==> src/rtl/spi_pkg.sv <==
// Shared definitions for the SPI slave front end: frame geometry, FSM encoding
// and the command codes the RAM decodes from rx_data[9:8].
package spi_pkg;

  localparam int FRAME_W = 10;
  localparam int TX_W    = 8;

  typedef enum logic [2:0] {
    IDLE      = 3'd0,
    CHK_CMD   = 3'd1,
    WRITE     = 3'd2,
    READ_ADD  = 3'd3,
    READ_DATA = 3'd4
  } state_t;

  localparam logic [1:0] WR_ADDR = 2'b00;
  localparam logic [1:0] WR_DATA = 2'b01;
  localparam logic [1:0] RD_ADDR = 2'b10;
  localparam logic [1:0] RD_DATA = 2'b11;

endpackage

==> src/rtl/spi_if.sv <==
// Bundle of the SPI pins plus the RAM-side rx/tx word handshake.
interface spi_if #(
  parameter int FRAME_W = spi_pkg::FRAME_W,
  parameter int TX_W    = spi_pkg::TX_W
);
  logic               ss_n;
  logic               mosi;
  logic               miso;
  logic [FRAME_W-1:0] rx_data;
  logic               rx_valid;
  logic [TX_W-1:0]    tx_data;
  logic               tx_valid;

  modport slave (
    input  ss_n, mosi, tx_data, tx_valid,
    output miso, rx_data, rx_valid
  );

  modport master (
    output ss_n, mosi, tx_data, tx_valid,
    input  miso, rx_data, rx_valid
  );
endinterface

==> src/rtl/spi_tx_shifter.sv <==
// Parallel-load MSB-first serialiser for the MISO path; dout is the live MSB and
// falls back to 0 once the last bit has been presented for one cycle.
module spi_tx_shifter #(
  parameter int TX_W = 8
) (
  input  logic            clk,
  input  logic            reset,
  input  logic            load,
  input  logic            shift_en,
  input  logic            clear,
  input  logic [TX_W-1:0] din,
  output logic            dout,
  output logic            done
);
  localparam int              CNT_W = $clog2(TX_W);
  localparam logic [CNT_W-1:0] LAST = CNT_W'(TX_W - 1);

  logic [TX_W-1:0]  data_reg;
  logic [CNT_W-1:0] cnt_reg;
  logic             busy_reg;

  always_ff @(posedge clk or posedge reset) begin
    if (reset) begin
      data_reg <= '0;
      cnt_reg  <= '0;
      busy_reg <= 1'b0;
    end else if (clear) begin
      data_reg <= '0;
      cnt_reg  <= '0;
      busy_reg <= 1'b0;
    end else if (load) begin
      data_reg <= din;
      cnt_reg  <= '0;
      busy_reg <= 1'b1;
    end else if (busy_reg && shift_en) begin
      if (cnt_reg == LAST) begin
        data_reg <= '0;
        cnt_reg  <= '0;
        busy_reg <= 1'b0;
      end else begin
        data_reg <= {data_reg[TX_W-2:0], 1'b0};
        cnt_reg  <= cnt_reg + 1'b1;
      end
    end
  end

  assign dout = data_reg[TX_W-1];
  assign done = busy_reg && shift_en && !clear && (cnt_reg == LAST);

endmodule

==> src/rtl/spi_slave_if.sv <==
// SPI slave front end: deserialises {cmd, payload} frames for the RAM and, on
// read-data frames, serialises the RAM's response byte back out on MISO.
module spi_slave_if import spi_pkg::*; #(
  parameter int FRAME_W = spi_pkg::FRAME_W,
  parameter int TX_W    = spi_pkg::TX_W
) (
  input  logic clk,
  input  logic reset,
  spi_if.slave bus
);
  localparam logic [3:0] FRAME_CNT  = 4'(FRAME_W);
  localparam logic [3:0] FRAME_LAST = 4'(FRAME_W - 1);

  state_t             state_reg, state_next;
  logic [3:0]         bit_cnt_reg, bit_cnt_next;
  logic [FRAME_W-1:0] shift_reg, shift_next;
  logic [FRAME_W-1:0] rx_data_reg, rx_data_next;
  logic               rx_valid_reg, rx_valid_next;
  logic               rd_addr_done_reg, rd_addr_done_next;
  logic               tx_started_reg, tx_started_next;
  logic [FRAME_W-1:0] shift_in;
  logic               tx_load, tx_clear, tx_done, tx_dout;

  assign shift_in = {shift_reg[FRAME_W-2:0], bus.mosi};

  always_ff @(posedge clk or posedge reset) begin
    if (reset) begin
      state_reg        <= IDLE;
      bit_cnt_reg      <= '0;
      shift_reg        <= '0;
      rx_data_reg      <= '0;
      rx_valid_reg     <= 1'b0;
      rd_addr_done_reg <= 1'b0;
      tx_started_reg   <= 1'b0;
    end else begin
      state_reg        <= state_next;
      bit_cnt_reg      <= bit_cnt_next;
      shift_reg        <= shift_next;
      rx_data_reg      <= rx_data_next;
      rx_valid_reg     <= rx_valid_next;
      rd_addr_done_reg <= rd_addr_done_next;
      tx_started_reg   <= tx_started_next;
    end
  end

  always_comb begin
    state_next        = state_reg;
    bit_cnt_next      = bit_cnt_reg;
    shift_next        = shift_reg;
    rx_data_next      = rx_data_reg;
    rx_valid_next     = 1'b0;
    rd_addr_done_next = rd_addr_done_reg;
    tx_started_next   = tx_started_reg;
    tx_load           = 1'b0;
    tx_clear          = 1'b0;

    case (state_reg)
      IDLE: begin
        if (!bus.ss_n) state_next = CHK_CMD;
      end
      CHK_CMD: begin
        if (!bus.mosi)             state_next = WRITE;
        else if (!rd_addr_done_reg) state_next = READ_ADD;
        else                        state_next = READ_DATA;
      end
      WRITE, READ_ADD, READ_DATA: begin
        if (bit_cnt_reg < FRAME_CNT) begin
          shift_next   = shift_in;
          bit_cnt_next = bit_cnt_reg + 4'd1;
          if (bit_cnt_reg == FRAME_LAST) begin
            rx_data_next  = shift_in;
            rx_valid_next = 1'b1;
            if (state_reg == READ_ADD) rd_addr_done_next = 1'b1;
          end
        end else if (state_reg == READ_DATA && !tx_started_reg && bus.tx_valid) begin
          // Only the first response after the strobe is taken; later tx_valid is ignored.
          tx_load         = 1'b1;
          tx_started_next = 1'b1;
        end
      end
      default: state_next = IDLE;
    endcase

    if (tx_done) rd_addr_done_next = 1'b0;

    // Deselect overrides everything above, including a strobe on the 10th bit.
    if (bus.ss_n && state_reg != IDLE) begin
      state_next        = IDLE;
      bit_cnt_next      = '0;
      shift_next        = '0;
      rx_data_next      = rx_data_reg;
      rx_valid_next     = 1'b0;
      rd_addr_done_next = tx_started_reg ? 1'b0 : rd_addr_done_reg;
      tx_started_next   = 1'b0;
      tx_load           = 1'b0;
      tx_clear          = 1'b1;
    end
  end

  spi_tx_shifter #(.TX_W(TX_W)) u_tx (
    .clk      (clk),
    .reset    (reset),
    .load     (tx_load),
    .shift_en (state_reg == READ_DATA),
    .clear    (tx_clear),
    .din      (bus.tx_data),
    .dout     (tx_dout),
    .done     (tx_done)
  );

  assign bus.miso     = tx_dout;
  assign bus.rx_data  = rx_data_reg;
  assign bus.rx_valid = rx_valid_reg;

endmodule

==> src/flat_wrapper.sv <==
// flat-port wrapper written by rule: the top's interface ports become plain ports
module spi_slave_if_flat import spi_pkg::*;
#(
  parameter int FRAME_W = spi_pkg::FRAME_W,
  parameter int TX_W    = spi_pkg::TX_W
)
  (clk, reset, bus_ss_n, bus_mosi, bus_tx_data, bus_tx_valid, bus_miso, bus_rx_data, bus_rx_valid);
  spi_if #(.FRAME_W(FRAME_W), .TX_W(TX_W)) bus_i ();
  input  logic clk;
  input  logic reset;
  input wire logic [$bits(bus_i.ss_n)-1:0] bus_ss_n;
  input wire logic [$bits(bus_i.mosi)-1:0] bus_mosi;
  input wire logic [$bits(bus_i.tx_data)-1:0] bus_tx_data;
  input wire logic [$bits(bus_i.tx_valid)-1:0] bus_tx_valid;
  output wire logic [$bits(bus_i.miso)-1:0] bus_miso;
  output wire logic [$bits(bus_i.rx_data)-1:0] bus_rx_data;
  output wire logic [$bits(bus_i.rx_valid)-1:0] bus_rx_valid;
  assign bus_i.ss_n = bus_ss_n;
  assign bus_i.mosi = bus_mosi;
  assign bus_i.tx_data = bus_tx_data;
  assign bus_i.tx_valid = bus_tx_valid;
  assign bus_miso = bus_i.miso;
  assign bus_rx_data = bus_i.rx_data;
  assign bus_rx_valid = bus_i.rx_valid;
  spi_slave_if #(.FRAME_W(FRAME_W), .TX_W(TX_W)) u_core (.clk(clk), .reset(reset), .bus(bus_i));
endmodule
==> config.mk <==
export PLATFORM = ihp-sg13g2
export DESIGN_NAME = spi_slave_if_flat
export DESIGN_NICKNAME = d
export VERILOG_FILES = /design/src/rtl/spi_pkg.sv /design/src/rtl/spi_if.sv /design/src/rtl/spi_tx_shifter.sv /design/src/rtl/spi_slave_if.sv /design/src/flat_wrapper.sv
export SDC_FILE = /design/constraint.sdc
export NUM_CORES = 1
export LEC_CHECK = 0
export BUFFER_PORTS_ARGS = -buffer_cell sg13g2_buf_2
export CAP_MARGIN = 20
export CELL_PAD_IN_SITES_DETAIL_PLACEMENT = 0
export CELL_PAD_IN_SITES_GLOBAL_PLACEMENT = 1
export CORE_ASPECT_RATIO = 0.5
export CORE_UTILIZATION = 45
export DETAILED_ROUTE_END_ITERATION = 16
export PLACE_DENSITY = 0.78
export SLEW_MARGIN = 20
export SYNTH_ARGS = -nofsm -noshare
export SYNTH_HDL_FRONTEND = slang
export SYNTH_HIERARCHICAL = 1
export SYNTH_SLANG_ARGS = --single-unit
==> constraint.sdc <==
create_clock -name clk -period 2.1 [get_ports clk]
set_clock_uncertainty 0.2 [all_clocks]
set_input_delay 0 -clock clk [delete_from_list [all_inputs] [get_ports clk]]
set_output_delay 0 -clock clk [all_outputs]
set_load 0.01 [all_outputs]
==> results.yml, run 1 <==
timing:
  fin_crit_sh: 0.845
  drv_fanout: 0
  hold_violations: 0
  fmax_mhz: 563
  max_slew_margin: 0.854
  rsz0062_at_grt: "false"
  slew_violations: 0
  finalSetupViolCount: 0
  fin_crit_ns: 1.78
  fin_setup_tns_ns: 0
  worstMarginPinSlew_ns: 0.367
grt:
  use_metal2: 0.138
  grt_busiest_layer: "Metal2"
  grt_pass1_wl_mm: 9.68
  grtUsagemetal4: 0
  first_global_vias: 1623
  antenna_found_initial: 0
  overflow: 0
  use_metal3: 0.0850
  grt_max_degree: 9
  grtUsageTotal: 0.0538
critical_path:
  critPathLaunchType: "flop"
  critical_path_class: "reg -> reg"
  end_kind: "flop"
  reg2reg_to: "u_core/u_tx/data_reg[4]$_DFFE_PP0P_"
  required_ns: 1.99
  rr_worst_depth: 7
  cp_max_fo: 8
  crit_arrival_ns: 1.67
  r2r_start: "u_core/state_reg[0]$_DFFE_PP0P_"
  ff2ff_setup_slack_ns: 0.32
clock_network:
  clock_path_buffers: 2
  htree_levels: 3
  postCtsSetupRepairBufs: 0
  cts.sinks: 41
  insertion_delay_ns: 0.23
  clk_pin_slew_ns: 0.04
  hold_buffers: 13
  cts_tree: "built"
  root_buffer: "buf_4"
  cts_inserted_buffers: 9
  cts_resized: 0
worst_hold_path:
  hold_end: "u_core/state_reg[0]$_DFFE_PP0P_"
  holdPathStages: 3
  hp-class: "in -> reg"
  min_from: "bus_ss_n"
power:
  seq_power_share: 0.685
  combPwrFrac: 0.131
  powerDensity_mw_per_mm2: 453
  switching_share: 0.193
  power.share.clock: 0.184
  switching_power_mw: 0.359
  p_leak_nw: 231
  irDropWorstVdd_uv: 4390
  p_int_mw: 1.49
logic_synthesis:
  syn_nets: 200
  syn_area_mm2: 0.00348
  syn_inst: 187
  syn_area_per_cell_um2: 18.6
  ys_seq_area_frac: 0.577
  yosys_warnings: 5
  ys_seq_elements: 41
  ys_types: 25
layout:
  utilization: 0.546
  antenna_cells: 0
  nets: 255
  fillers: 426
  layout-drive-gt1-share: 0.146
  fin_area_mm2: 0.00409
  areaGrowthSynthToFinish_pct: 17.4
  largest_reg_flops: 10
floorplan:
  io_pins: 25
  taps: 0
  dieWidth_um: 159
  die-area_mm2: 0.0155
  die_y_um: 97.2
  core_mm2: 0.00749
  initial_core_util: 0.465
  fp-row-count: 16
routing:
  wl_mm: 5.59
  drtIter0Drc: 72
  num_vias: 1521
  wire_per_inst_um: 22.6
  via_per_inst: 6.16
  first_pass_iters: 4
  drc: 0
  drtAntennaViolNets: 0
flow_run:
  drv_cap: 0
placed_design:
  dpl.hpwl_mm: 4.00
  placed_cell_area_mm2: 0.00371
  gp_congestion: 0.489
  io_buffers: 24
status:
  status: "complete, no violations"
power by group through the flow:
stage	clock network (mW)	logic, mW	registers, mW
floorplan	0	0.175	1.27
global placement	0	0.220	1.28
detailed placement	0	0.223	1.28
CTS	0.354	0.243	1.27
global route	0.379	0.279	1.28
finish	0.341	0.243	1.27
cell families after synthesis:
| logic type | synth area share |
|---|---|
| compound gates | 0.130 |
| xor+xnor | 0.0125 |
| buf+inv | 0.0573 |
| flops | 0.577 |
| mux | 0.0677 |
| simple gates | 0.156 |
Yosys cell counts:
library cell   n  area [um2]
nor2_2         2        21.8
and2_1        11        99.8
nand3b_1       1        12.7
a22oi_1       14         152
dfrbpq_1      41        2010
and4_1         1        14.5
nand4_1        7        76.2
a21o_1         3        38.1
nor2_1         6        43.5
nor3_1         3        27.2
nor4_1         1        10.9
nand3_1       20         181
nor2b_1        3        27.2
nand2b_1       1        9.07
buf_4          1        14.5
buf_8          2        47.2
xnor2_1        3        43.5
mux2_1        13         236
nand2_2        1        10.9
buf_2          1        9.07
nand2_1        1        7.26
o21ai_1       13         118
buf_1          5        36.3
a21oi_1       16         145
inv_1         17        92.5
worst max-delay path, cell delays in order (launching register included):
cell,delay [ns]
dfrbpq_1,0.23
nor2_2,0.11
a21o_1,0.19
inv_1,0.14
nor3_1,0.20
nor2b_1,0.34
a22oi_1,0.12
a22oi_1,0.10
stage by stage:
stage,power [mW],hold WS [ns],worst slack [ns],cells
detailed placement,1.51,-0.0423,0.348,218
global placement,1.50,-0.0459,0.394,218
global route,1.94,0.0850,0.190,247
floorplan,1.44,-0.142,0.559,187
CTS,1.87,0.0824,0.327,247
finish,1.85,0.0928,0.324,247
metal layers:
metal | part of all wire | up-vias | wire length [um]
Metal5 | 0.0038 | - | 21
Metal1 | - | 810 | -
Metal4 | 0.0045 | 4 | 25
Metal2 | 0.54 | 694 | 3000
Metal3 | 0.45 | 13 | 2540
cells in the final DEF, fill, tap and decap left out, types with 7 or more instances in the layout:
cell / count
a22oi_1: 14
dfrbpq_1: 41
buf_4: 9
mux2_1: 13
o21ai_1: 13
a21oi_1: 16
buf_1: 16
and2_1: 11
nand3_1: 20
buf_2: 24
nand4_1: 7
dlygate4sd3_1: 13
inv_1: 24
how the worst max path moves through the flow:
| stage | from | end | slack (ns) | cells after the start |
|---|---|---|---|---|
| floorplan | u_core/state_reg[0]$_DFFE_PP0P_ | u_core/u_tx/data_reg[0]$_DFFE_PP0P_ | 0.56 | 9 |
| global placement | u_core/bit_cnt_reg[1]$_DFFE_PP0P_ | u_core/u_tx/data_reg[0]$_DFFE_PP0P_ | 0.39 | 7 |
| detailed placement | u_core/state_reg[0]$_DFFE_PP0P_ | u_core/u_tx/data_reg[4]$_DFFE_PP0P_ | 0.35 | 7 |
| CTS | u_core/state_reg[0]$_DFFE_PP0P_ | u_core/u_tx/data_reg[4]$_DFFE_PP0P_ | 0.33 | 7 |
| global route | u_core/state_reg[0]$_DFFE_PP0P_ | u_core/u_tx/data_reg[4]$_DFFE_PP0P_ | 0.19 | 7 |
| finish | u_core/state_reg[0]$_DFFE_PP0P_ | u_core/u_tx/data_reg[4]$_DFFE_PP0P_ | 0.32 | 7 |
cell type report:
type / count / area (um2) / share of cell area
clock inverter: 7 / 38.1 / 0.00931
timing repair buffer: 53 / 546 / 0.133
inverter: 17 / 92.5 / 0.0226
multi-input combinational: 120 / 1280 / 0.312
sequential: 41 / 2010 / 0.491
clock buffer: 9 / 131 / 0.0319
No activity file was read; power rests on OpenSTA's default activity.
==> run 2: changes to the inputs <==
Clock period 2.1 ns to 1.8 ns, I/O delays scaled along.
==> results.yml, run 2 (synthesized netlist as in run 1, its figures left out) <==
layout:
  mostFrequentLayoutCells: "41 x dfrbpq_1, 24 x inv_1, 24 x buf_2"
  areaGrowthSynthToFinish_pct: 18.4
  nets: 259
  antenna_cells: 0
  fin_cells: 251
  utilization: 0.551
  layout-drive-gt1-share: 0.147
  fillers: 430
  layout_commonest_cell: "dfrbpq_1"
  largest_reg_flops: 10
critical_path:
  crit_path_start: "u_core/state_reg[0]$_DFFE_PP0P_"
  crit_chain: "nor2_2 > and2_1 > nand3_1 > nor3_1 > buf_1 > nor2_2 > buf_1 > a22oi_1 > a22oi_1"
  critical_path_class: "reg -> reg"
  rr_worst_depth: 9
  r2r_start: "u_core/state_reg[0]$_DFFE_PP0P_"
  required_ns: 1.70
  critPathLaunchType: "flop"
  end_kind: "flop"
  slowest_stage: "dfrbpq_1"
  crit_arrival_ns: 1.52
  cp_max_fo: 8
  cpPeakStageDelay_ns: 0.23
routing:
  drtIter0Drc: 85
  wl_mm: 5.73
  via_per_inst: 6.35
  wire_per_inst_um: 22.8
  first_pass_iters: 4
  num_vias: 1593
  drc: 0
  drtAntennaViolNets: 0
grt:
  first_global_vias: 1721
  grtUsageTotal: 0.0555
  grt_pass1_wl_mm: 9.91
  grt_max_degree: 9
  antenna_found_initial: 0
  overflow: 0
timing:
  fin_crit_sh: 0.899
  finalSetupViolCount: 0
  rsz0062_at_grt: "false"
  fmax_mhz: 618
  worstMarginPinSlew_ns: 0.242
  drv_fanout: 0
  max_slew_margin: 0.903
  slew_violations: 0
  fin_crit_ns: 1.62
  hold_violations: 0
  fin_setup_tns_ns: 0
floorplan:
  fp-row-count: 16
  initial_core_util: 0.465
  die_y_um: 97.2
  die-area_mm2: 0.0155
  core_mm2: 0.00749
  io_pins: 25
  dieWidth_um: 159
  taps: 0
power:
  p_leak_nw: 230
  powerDensity_mw_per_mm2: 528
  irDropWorstVdd_uv: 3860
clock_network:
  clk_pin_slew_ns: 0.05
  insertion_delay_ns: 0.23
  cts.sinks: 41
  cts_tree: "built"
  postCtsSetupRepairBufs: 0
  clock_path_buffers: 2
  htree_levels: 3
  root_buffer: "buf_4"
  cts_inserted_buffers: 9
worst_hold_path:
  holdPathStages: 3
  hp-class: "in -> reg"
  min_from: "bus_ss_n"
status:
  status: "complete, no violations"
placed_design:
  gp_congestion: 0.487
  io_buffers: 24
  post-place-cells: 222
  dpl.hpwl_mm: 4.16
flow_run:
  drv_cap: 0
[run 2: cell types whose count changed in the layout (fill, tap and decap cells not counted)]
cell and delta:
buf_1 +4, nor2b_1 -1, nor2b_2 +1
[run 2: repair_timing]
item,CTS,global route
resized for setup,0,1
hold buffers,13,0
endpoints found under the hold margin,25,0
setup endpoints to repair,0,2
[run 2: worst paths after layout]
path	endpoint	slack, ns
max	u_core/u_tx/data_reg[2]$_DFFE_PP0P_	0.18
min	u_core/state_reg[0]$_DFFE_PP0P_	0.09
max reg2reg	u_core/u_tx/data_reg[2]$_DFFE_PP0P_	0.18
min reg2reg	u_core/u_tx/data_reg[7]$_DFFE_PP0P_	0.10
max in group asynchronous	u_core/bus.rx_data[3]$_DFFE_PP0P_	0.67
min in group asynchronous	u_core/u_tx/busy_reg$_DFFE_PP0P_	0.24
[run 2: power breakdown]
part	switching, mW	internal [mW]
clock network	0.214	0.195
registers	0.0679	1.41
logic	0.151	0.134
total	0.434	1.74
[run 2: critical path: cells and delay by family, from the launching register on]
family	cells	cell delay (ns)
AOI/OAI and AO/OA	2	0.18
DFF	1	0.23
buffers and inverters	2	0.27
and+or+nand+nor	5	0.61
[run 2: cell type report]
type | count | area [um2] | share of cell area
Inverter | 17 | 92.5 | 0.0224
Clock inverter | 7 | 38.1 | 0.00924
Clock buffer | 9 | 131 | 0.0317
Sequential cell | 41 | 2010 | 0.487
Multi-Input combinational cell | 120 | 1280 | 0.310
Timing Repair Buffer | 57 | 575 | 0.139
[run 2: layer usage]
layer   wire length (um)  global-route usage  vias up
Metal1                 -                   -      821
Metal2              2940               0.136      746
Metal3              2710              0.0926       24
Metal4                76                   0        2
Metal5                 3                   0        -
[run 2: stage by stage]
step / cell area (um2) / power [mW] / worst slack, ns / hold slack, ns
2_1_floorplan: 3480 / 1.69 / 0.259 / -0.142
3_3_place_gp: 3740 / 1.75 / 0.236 / -0.0473
3_5_place_dp: 3740 / 1.76 / 0.193 / -0.0511
4_1_cts: 4120 / 2.19 / 0.181 / 0.0745
5_1_grt: 4120 / 2.28 / 0.0116 / 0.0669
6_report: 4120 / 2.18 / 0.182 / 0.0858
==> run 3: changes to the inputs <==
Settings changed: ABC_AREA from default to 1, CTS_BUF_LIST from default to sg13g2_buf_2 sg13g2_buf_4 sg13g2_buf_8, PLACE_DENSITY 0.78 to 0.8, SKIP_CTS_REPAIR_TIMING from default to 1.
==> results.yml, run 3 <==
status:
  status: "complete, no violations"
critical_path:
  critical_path_class: "reg -> reg"
  end_kind: "flop"
  required_ns: 1.70
  cpLargestDelayFamily: "simple AND/OR/NAND/NOR gates"
  crit_arrival_ns: 1.47
  crit_chain: "nor2_2 > nor2_1 > nand3_1 > nor3_2 > buf_1 > buf_1 > nand3_1 > nand2_1 > inv_1 > a21oi_1"
  slowest_stage: "dfrbpq_1"
  critPathLaunchType: "flop"
  cp_max_fo: 6
  cpPeakStageDelay_ns: 0.23
  path_buf_inv: 3
grt:
  first_global_vias: 1685
  overflow: 0
  antenna_found_initial: 0
  grt_pass1_wl_mm: 9.85
  grt_max_degree: 9
  grtUsageTotal: 0.0548
layout:
  nets: 311
  areaGrowthSynthToFinish_pct: 17.7
  fillers: 442
  layout_commonest_cell: "nand2_1"
  antenna_cells: 0
  mostFrequentLayoutCells: "63 x nand2_1, 45 x nand3_1, 41 x dfrbpq_1"
  layout-drive-gt1-share: 0.162
  largest_reg_flops: 10
floorplan:
  taps: 0
  initial_core_util: 0.477
  io_pins: 25
  dieWidth_um: 162
  die_y_um: 98.7
  core_mm2: 0.00766
  die-area_mm2: 0.0160
  fp-row-count: 16
logic_synthesis:
  netlist_top_cells_area: "dfrbpq_1 55%, nand2_1 13%, nand3_1 11%"
  ys_seq_elements: 41
  syn_nets: 250
  syn_inst: 237
  synth_ff_type: "dfrbpq_1"
  ys_seq_area_frac: 0.550
  yosysMostFrequentCell: "nand2_1"
  post-synth-top-area-cell: "dfrbpq_1"
  syn_area_mm2: 0.00365
  syn_area_per_cell_um2: 15.4
  ys_types: 25
  ys_top_cells_by_count: "63 x nand2_1, 45 x nand3_1, 41 x dfrbpq_1"
  yosys_warnings: 5
  synth.top_cell.area_share: 0.550
timing:
  max_slew_margin: 0.907
  fmax_mhz: 639
  fin_crit_ns: 1.57
  finalSetupViolCount: 0
  slew_violations: 0
  fin_setup_tns_ns: 0
  drv_fanout: 0
  worstMarginPinSlew_ns: 0.233
  fin_crit_sh: 0.870
  rsz0062_at_grt: "false"
  whs_ns: 0.0879
  hold_violations: 0
power:
  powerDensity_mw_per_mm2: 507
  p_leak_nw: 227
  irDropWorstVdd_uv: 6690
  totalPowerFinal_mw: 2.18
clock_network:
  root_buffer: "buf_4"
  clock_path_buffers: 2
  insertion_delay_ns: 0.23
  htree_levels: 3
  cts.sinks: 41
  cts_inserted_buffers: 9
  cts_tree: "built"
  clk_pin_slew_ns: 0.05
placed_design:
  io_buffers: 24
  gp_congestion: 0.512
  dpl.hpwl_mm: 4.43
routing:
  drtIter0Drc: 62
  drtAntennaViolNets: 0
  wl_mm: 5.93
  via_per_inst: 5.50
  wire_per_inst_um: 19.6
  first_pass_iters: 4
  num_vias: 1666
  drc: 0
flow_run:
  drv_cap: 0
worst_hold_path:
  hp-class: "reg -> reg"
[run 3: cell types whose count changed after synthesis, sizes merged, moves of 2 or more]
cell	delta
nor2	+8
a22oi	-14
o21ai	-8
nand2	+67
nor3	+2
nand3	+25
and2	-11
nand4	-6
mux2	-13
a21oi	-2
inv	+8
a21o	-2
xnor2	-2
[run 3: path summary, 6_finish.rpt]
kind	from	end	slack, ns	cells past startpoint
setup / recovery	u_core/bit_cnt_reg[1]$_DFFE_PP0P_	u_core/u_tx/data_reg[5]$_DFFE_PP0P_	0.23	10
hold / removal	u_core/bus.rx_data[8]$_DFFE_PP0P_	u_core/bus.rx_data[8]$_DFFE_PP0P_	0.09	2
setup reg to reg	u_core/bit_cnt_reg[1]$_DFFE_PP0P_	u_core/u_tx/data_reg[5]$_DFFE_PP0P_	0.23	10
hold reg to reg	u_core/bus.rx_data[8]$_DFFE_PP0P_	u_core/bus.rx_data[8]$_DFFE_PP0P_	0.09	2
max in group asynchronous	reset	u_core/bus.rx_data[8]$_DFFE_PP0P_	0.67	5
min in group asynchronous	reset	u_core/bit_cnt_reg[1]$_DFFE_PP0P_	0.24	3
[run 3: cell families after synthesis]
group | after synthesis | synth area share
simple gates | 141 | 0.324
buf+inv | 33 | 0.0676
xor+xnor | 2 | 0.00795
flops | 41 | 0.550
compound gates | 20 | 0.0507
[run 3: metal layers]
| metal | global-route usage | vias up | wire [um] |
|---|---|---|---|
| Metal2 | 0.137 | 713 | 3190 |
| Metal5 | 0 | - | 5 |
| Metal3 | 0.0889 | 23 | 2650 |
| Metal1 | - | 928 | - |
| Metal4 | 0 | 2 | 74 |
[run 3: area by class of cell]
cell class	count	area (um2)	area share
multi-input combinational	163	1400	0.327
clock buffer	9	131	0.0304
sequential	41	2010	0.467
clock inverter	7	38.1	0.00886
inverter	25	143	0.0333
timing repair buffer	58	573	0.133
[run 3: worst reg2reg max path: cells and delay by family (launching register included)]
family	cells	stage delay, ns
AO/OA/AOI/OAI	1	0.08
buffers and inverters	3	0.31
flip-flops	1	0.23
AND/OR/NAND/NOR	6	0.62
[run 3: power breakdown]
group | switching, mW | internal, mW
combinational | 0.180 | 0.127
clock | 0.216 | 0.195
sequential | 0.0598 | 1.40
[run 3: through the flow]
step                       util  worst slack, ns  cells  area [um2]
after global placement    0.512            0.254    275        3930
after CTS                 0.534            0.169    291        4100
after floorplan               -            0.344    237        3650
after global routing      0.561           0.0518    303        4300
after detailed placement  0.512            0.195    275        3930
final                     0.561            0.234    303        4300
